$ cat config.mk
export PLATFORM = asap7
export DESIGN_NAME = wb_prog_loader
export DESIGN_NICKNAME = d
export VERILOG_FILES = /design/src/rtl/wb_prog_loader.sv
export SDC_FILE = /design/constraint.sdc
export NUM_CORES = 1
export LEC_CHECK = 0
export BUFFER_PORTS_ARGS = -buffer_cell BUFx2_ASAP7_75t_R
export CAP_MARGIN = 30
export CORE_AREA = 1 1 12.4 12.6
export CORNER = WC
export CTS_CLUSTER_DIAMETER = 20
export CTS_CLUSTER_SIZE = 24
export DETAILED_ROUTE_END_ITERATION = 8
export DIE_AREA = 0 0 13.4 13.6
export GPL_ROUTABILITY_DRIVEN = 0
export PLACE_DENSITY = 0.81
export SYNTH_ARGS = -nofsm -noshare
export SYNTH_HDL_FRONTEND = slang
export SYNTH_SLANG_ARGS = --single-unit
$ cat constraint.sdc
# times in ps, capacitances in fF
create_clock -name wb_clk_i -period 720 [get_ports wb_clk_i]
set_clock_uncertainty 20 [all_clocks]
set_input_delay 108 -clock wb_clk_i [delete_from_list [all_inputs] [get_ports wb_clk_i]]
set_output_delay 108 -clock wb_clk_i [all_outputs]
set_load 5 [all_outputs]
$ cat src/rtl/wb_prog_loader.sv
// wb_prog_loader: Wishbone initiator streaming program bytes into instruction memory.
// Define WB_LOADER_VERIFY_EN to read back and compare every byte after its write.
module wb_prog_loader #(
  parameter int ADDR_STRIDE = 4,
  parameter int LEN_W = 9,
  parameter int TIMEOUT = 255
) (
  input  logic             wb_clk_i,
  input  logic             wb_rst_i,
  input  logic             start,
  input  logic [31:0]      base_addr,
  input  logic [LEN_W-1:0] length,
  input  logic [7:0]       s_data,
  input  logic             s_valid,
  output logic             s_ready,
  output logic             wbm_cyc_o,
  output logic             wbm_stb_o,
  output logic             wbm_we_o,
  output logic [3:0]       wbm_sel_o,
  output logic [31:0]      wbm_adr_o,
  output logic [31:0]      wbm_dat_o,
  input  logic [31:0]      wbm_dat_i,
  input  logic             wbm_ack_i,
  output logic             busy,
  output logic             done,
  output logic             error,
  output logic [LEN_W-1:0] count
);
  localparam int TW = $clog2(TIMEOUT + 1);
  typedef enum logic [2:0] {IDLE, WAIT_DATA, WRITE, GAP, VERIFY, DONE} state_t;
  state_t           state_q, state_d;
  logic [31:0]      base_q, base_d;
  logic [LEN_W-1:0] len_q, len_d, count_q, count_d;
  logic [7:0]       byte_q, byte_d;
  logic [TW-1:0]    tmr_q, tmr_d;
  logic             error_q, error_d;
  logic             cyc, last, tmo;
  assign cyc  = (state_q == WRITE) || (state_q == VERIFY);
  assign last = (count_q + LEN_W'(1)) == len_q;
  assign tmo  = tmr_q == TW'(TIMEOUT - 1);
`ifndef WB_LOADER_VERIFY_EN
  logic unused_dat;
  assign unused_dat = ^wbm_dat_i;
`endif
  always_comb begin
    state_d = state_q;
    base_d  = base_q;
    len_d   = len_q;
    count_d = count_q;
    byte_d  = byte_q;
    error_d = error_q;
    tmr_d   = cyc ? tmr_q + TW'(1) : '0;
    case (state_q)
      IDLE: if (start) begin
        base_d  = base_addr;
        len_d   = length;
        count_d = '0;
        error_d = 1'b0;
        state_d = (length == '0) ? DONE : WAIT_DATA;
      end
      WAIT_DATA: if (s_valid) begin
        byte_d  = s_data;
        state_d = WRITE;
      end
      WRITE: if (wbm_ack_i) begin
`ifdef WB_LOADER_VERIFY_EN
        state_d = GAP;
`else
        count_d = count_q + LEN_W'(1);
        state_d = last ? DONE : WAIT_DATA;
`endif
      end else if (tmo) begin
        error_d = 1'b1;
        state_d = DONE;
      end
`ifdef WB_LOADER_VERIFY_EN
      GAP: state_d = VERIFY;
      VERIFY: if (wbm_ack_i) begin
        if (wbm_dat_i[7:0] == byte_q) begin
          count_d = count_q + LEN_W'(1);
          state_d = last ? DONE : WAIT_DATA;
        end else begin
          error_d = 1'b1;
          state_d = DONE;
        end
      end else if (tmo) begin
        error_d = 1'b1;
        state_d = DONE;
      end
`endif
      default: state_d = IDLE;
    endcase
  end
  always_ff @(posedge wb_clk_i) begin
    if (wb_rst_i) begin
      state_q <= IDLE;
      base_q  <= '0;
      len_q   <= '0;
      count_q <= '0;
      byte_q  <= '0;
      tmr_q   <= '0;
      error_q <= 1'b0;
    end else begin
      state_q <= state_d;
      base_q  <= base_d;
      len_q   <= len_d;
      count_q <= count_d;
      byte_q  <= byte_d;
      tmr_q   <= tmr_d;
      error_q <= error_d;
    end
  end
  assign s_ready   = state_q == WAIT_DATA;
  assign wbm_cyc_o = cyc;
  assign wbm_stb_o = cyc;
  assign wbm_we_o  = state_q == WRITE;
  assign wbm_sel_o = {3'b000, cyc};
  assign wbm_adr_o = base_q + 32'(count_q) * 32'(ADDR_STRIDE);
  assign wbm_dat_o = {24'h0, byte_q};
  assign busy      = cyc || (state_q == WAIT_DATA) || (state_q == GAP);
  assign done      = state_q == DONE;
  assign error     = error_q;
  assign count     = count_q;
endmodule

==> summary.md <==
| Metric | Value |
|---|---|
| Grt ovf | 0 |
| Largest net degree at the start of global routing | 48 |
| Fmax | 1320 MHz |
| Min cycle time layout | 755 ps |
| TritonCTS clock tree | built |
| Final Routed Wirelength | 1.30 mm |
| Yosys Warn Count | 1 |
| Hold Violations, Final | 0 |
| Pwr Total | 0.000252 W |
| Critical path cell sequence | OR2x2 > INVx2 > FAx1 > MAJx2 > MAJx2 > OA21x2 > BUFx3 > OA22x2 > OR3x1 > XOR2x2 > BUFx6f |
| #FFs+latches synth | 70 |
| Hold-fix buffers, CTS | 0 |
| Most common cell on crit path | MAJx2 |
| Worst Setup Start Kind | register |
| PortBufs | 110 |
| WP data required | 592 ps |
| Post-synthesis adder-cell area fraction | 0.0188 |
| Ports | 170 |
| Crit end category | primary output |
| Full die area | 182 µm² |
| Yosys top cell area share | 0.307 |
| Failing checks | setup timing |
| Largest cells by area after synthesis | DFFHQNx1, BUFx2, OA211x2 |
| Number of global-route vias before repair | 4,489 |
| Number of CTS-inserted buffers | 9 |
| Worst-Margin Slew | 186 ps |
| CP max-delay cell | DFFHQNx1 |
| Mapped cell area | 66.6 µm² |
| Tot GR Track Use | 0.0887 |
| Grt M4 use | 0.0400 |
| Syn Area/Cell | 0.123 µm² |
| Synth top cells by count | BUFx2, DFFHQNx1, OA211x2 |
| Final setup TNS | -344 ps |
| Leak Pwr | 955 nW |
| Diode count | 0 |
| DR DRC count | 0 |
| Register clock-pin slew on the reported worst setup and hold paths | 33 ps |
| Synth-to-layout area growth | 11.7% |
| WL/cell | 1.90 µm |
| Filler cells | 662 |
| Count leader, synth | BUFx2 |
| Top delay family on crit path | adder cells |
| WP buf/inv | 3 |
| H-tree levels | 3 |
| Slew headroom | 0.417 |
| Main combinational cell family by area after synthesis | simple AND/OR/NAND/NOR gates |
| Crit Path Category | register to primary output |
| GR Util M3 | 0.168 |
| Share of cells above drive strength 1 | 0.497 |
| Status | finished with violations |
| Routed Antenna Nets | 0 |
| CTS sink count | 70 |
| Simple-gate share of the synthesized area | 0.202 |
| Hold crit path type | primary input to register |
| Non-filler cells, final | 683 |
| Final Net Count | 681 |
| CTS max path bufs | 2 |
| Vias | 4,608 |
| Global routing's busiest layer | M2 |
| Setup violators final | 15 |
| RSZ-0062 raised after global routing | true |
| CP Max Fanout | 6 |
| Placed insts | 659 |
| Synth area leader | DFFHQNx1 |
| Synthesized netlist cell count | 543 |
| Pwr per Cell Area | 3390 mW/mm² |
| Worst skew pair latency | 92 ps |
| Placed wire-length estimate | 988 µm |
| Max incr delay on CP | 85 ps |
| Core ar. | 129 µm² |
| Chip width | 13.4 µm |
| Critical Path AT | 627 ps |
| Via density | 6.75 |
| Die H | 13.6 µm |
| Slew Viols, Final | 0 |
| Wire length of the first global-routing pass | 2.05 mm |
| Final worst path period share | 1.05 |
| Main flop type after synthesis | DFFHQNx1 |
| # rows | 42 |
| Yosys cell types | 32 |
| Root buffer cell | BUFx4 |
| M2 Usage GRT | 0.180 |
| Post-synth ARST share | 0 |
| Share of the yosys chip area belonging to registers | 0.307 |
| DRT iter0 DRCs | 51 |
| Initial Util | 0.518 |
| Worst vdd rail ir drop | 1250 µV |
| DR pass1 iterations | 4 |
| Max-cap viol count | 0 |
| Post-synthesis xor/xnor area fraction | 0.133 |
| Compound-cell area share of the yosys netlist | 0.183 |
| Setup WS post-layout | -34.9 ps |
[stage by stage]
| stage | setup slack (ps) | hold slack (ps) | util | area, µm² |
|---|---|---|---|---|
| CTS | -40.4 | 37.5 | 0.577 | 74.2 |
| global route | -56.5 | 34.2 | 0.578 | 74.3 |
| detailed placement | 20.5 | 66.1 | 0.547 | 70.4 |
| finish | -34.9 | 41.3 | 0.578 | 74.3 |
| global placement | 28.2 | 65.5 | 0.547 | 70.4 |
| floorplan | 19.0 | 61.6 | - | 67.7 |
[area by class of cell]
cell class / instances / area [µm²] / share of cell area
inverter: 37 / 1.65 / 0.0222
tie: 27 / 1.18 / 0.0159
clock buffer: 16 / 2.13 / 0.0286
sequential: 70 / 20.4 / 0.275
timing repair buffer: 129 / 10.6 / 0.143
tap: 84 / 2.45 / 0.0329
multi-input combinational: 320 / 35.9 / 0.483
[routing by layer]
metal / vias to the layer above / wire length [µm]
M7: - / 0
M6: 0 / 0
M5: 2 / 92
M4: 90 / 151
M3: 317 / 590
M2: 2374 / 465
M1: 1825 / -
[report_power, final]
part            total, W  switching, W  internal [W]
sequential      0.000108    0.00000796      0.000100
clock          0.0000747     0.0000315     0.0000432
combinational  0.0000689     0.0000352     0.0000329
[timing repair]
action / CTS / global route
setup buffers: 6 / 1
gates cloned: 1 / 0
resized for setup: 47 / 2
pin swaps: 28 / 20
setup endpoints to repair: 15 / 16
[flip-flops by register name, indices dropped and copies added (netlist names)]
signal / flops
tmr_q: 8
len_q: 9
base_q: 32
byte_q: 8
count: 9
state_q: 3
error: 1
[layout by cell type (no fill, tap or decap)]
master,instances
BUFx2,111
DFFHQNx1,70
OA211x2,52
NAND2x1,48
INVx1,35
XOR2x2,29
TIELOx1,27
XNOR2x2,25
OR3x1,25
AO21x1,25
BUFx6f,16
AND3x1,15
NOR2x1,15
AND2x2,15
OR4x1,11
OR2x2,9
OA21x2,9
BUFx4,9
MAJx2,8
OR5x1,7
AOI21x1,6
BUFx10,5
OAI21x1,4
OAI22x1,3
INVx2,2
AOI221x1,2
AO32x1,2
AO31x2,2
OA22x2,2
AND5x1,2
BUFx4f,2
BUFx3,2
NOR3x1,1
XNOR2x1,1
AOI211x1,1
FAx1,1
[kinds of logic (layout without fill, tap and decap cells)]
group | count (synthesis) | in the layout
AOI/OAI and AO/OA | 107 | 108
buffers and inverters | 153 | 182
DFF | 70 | 70
other | 1 | 27
xor gates and xnor gates | 55 | 55
adders and majority gates | 9 | 9
and+or+nand+nor | 148 | 148
[final timing paths]
check / from / endpoint / slack (ps) / cells after the start
worst max-delay path: base_q[2] / wbm_adr_o[22] / -35 / 11
worst min-delay path: wb_rst_i / count[1] / 41 / 2
worst max register to register: state_q[1] / count[5] / 169 / 7
worst min register to register: error / error / 65 / 1
Note: power is estimated with default switching activity, not from simulation.
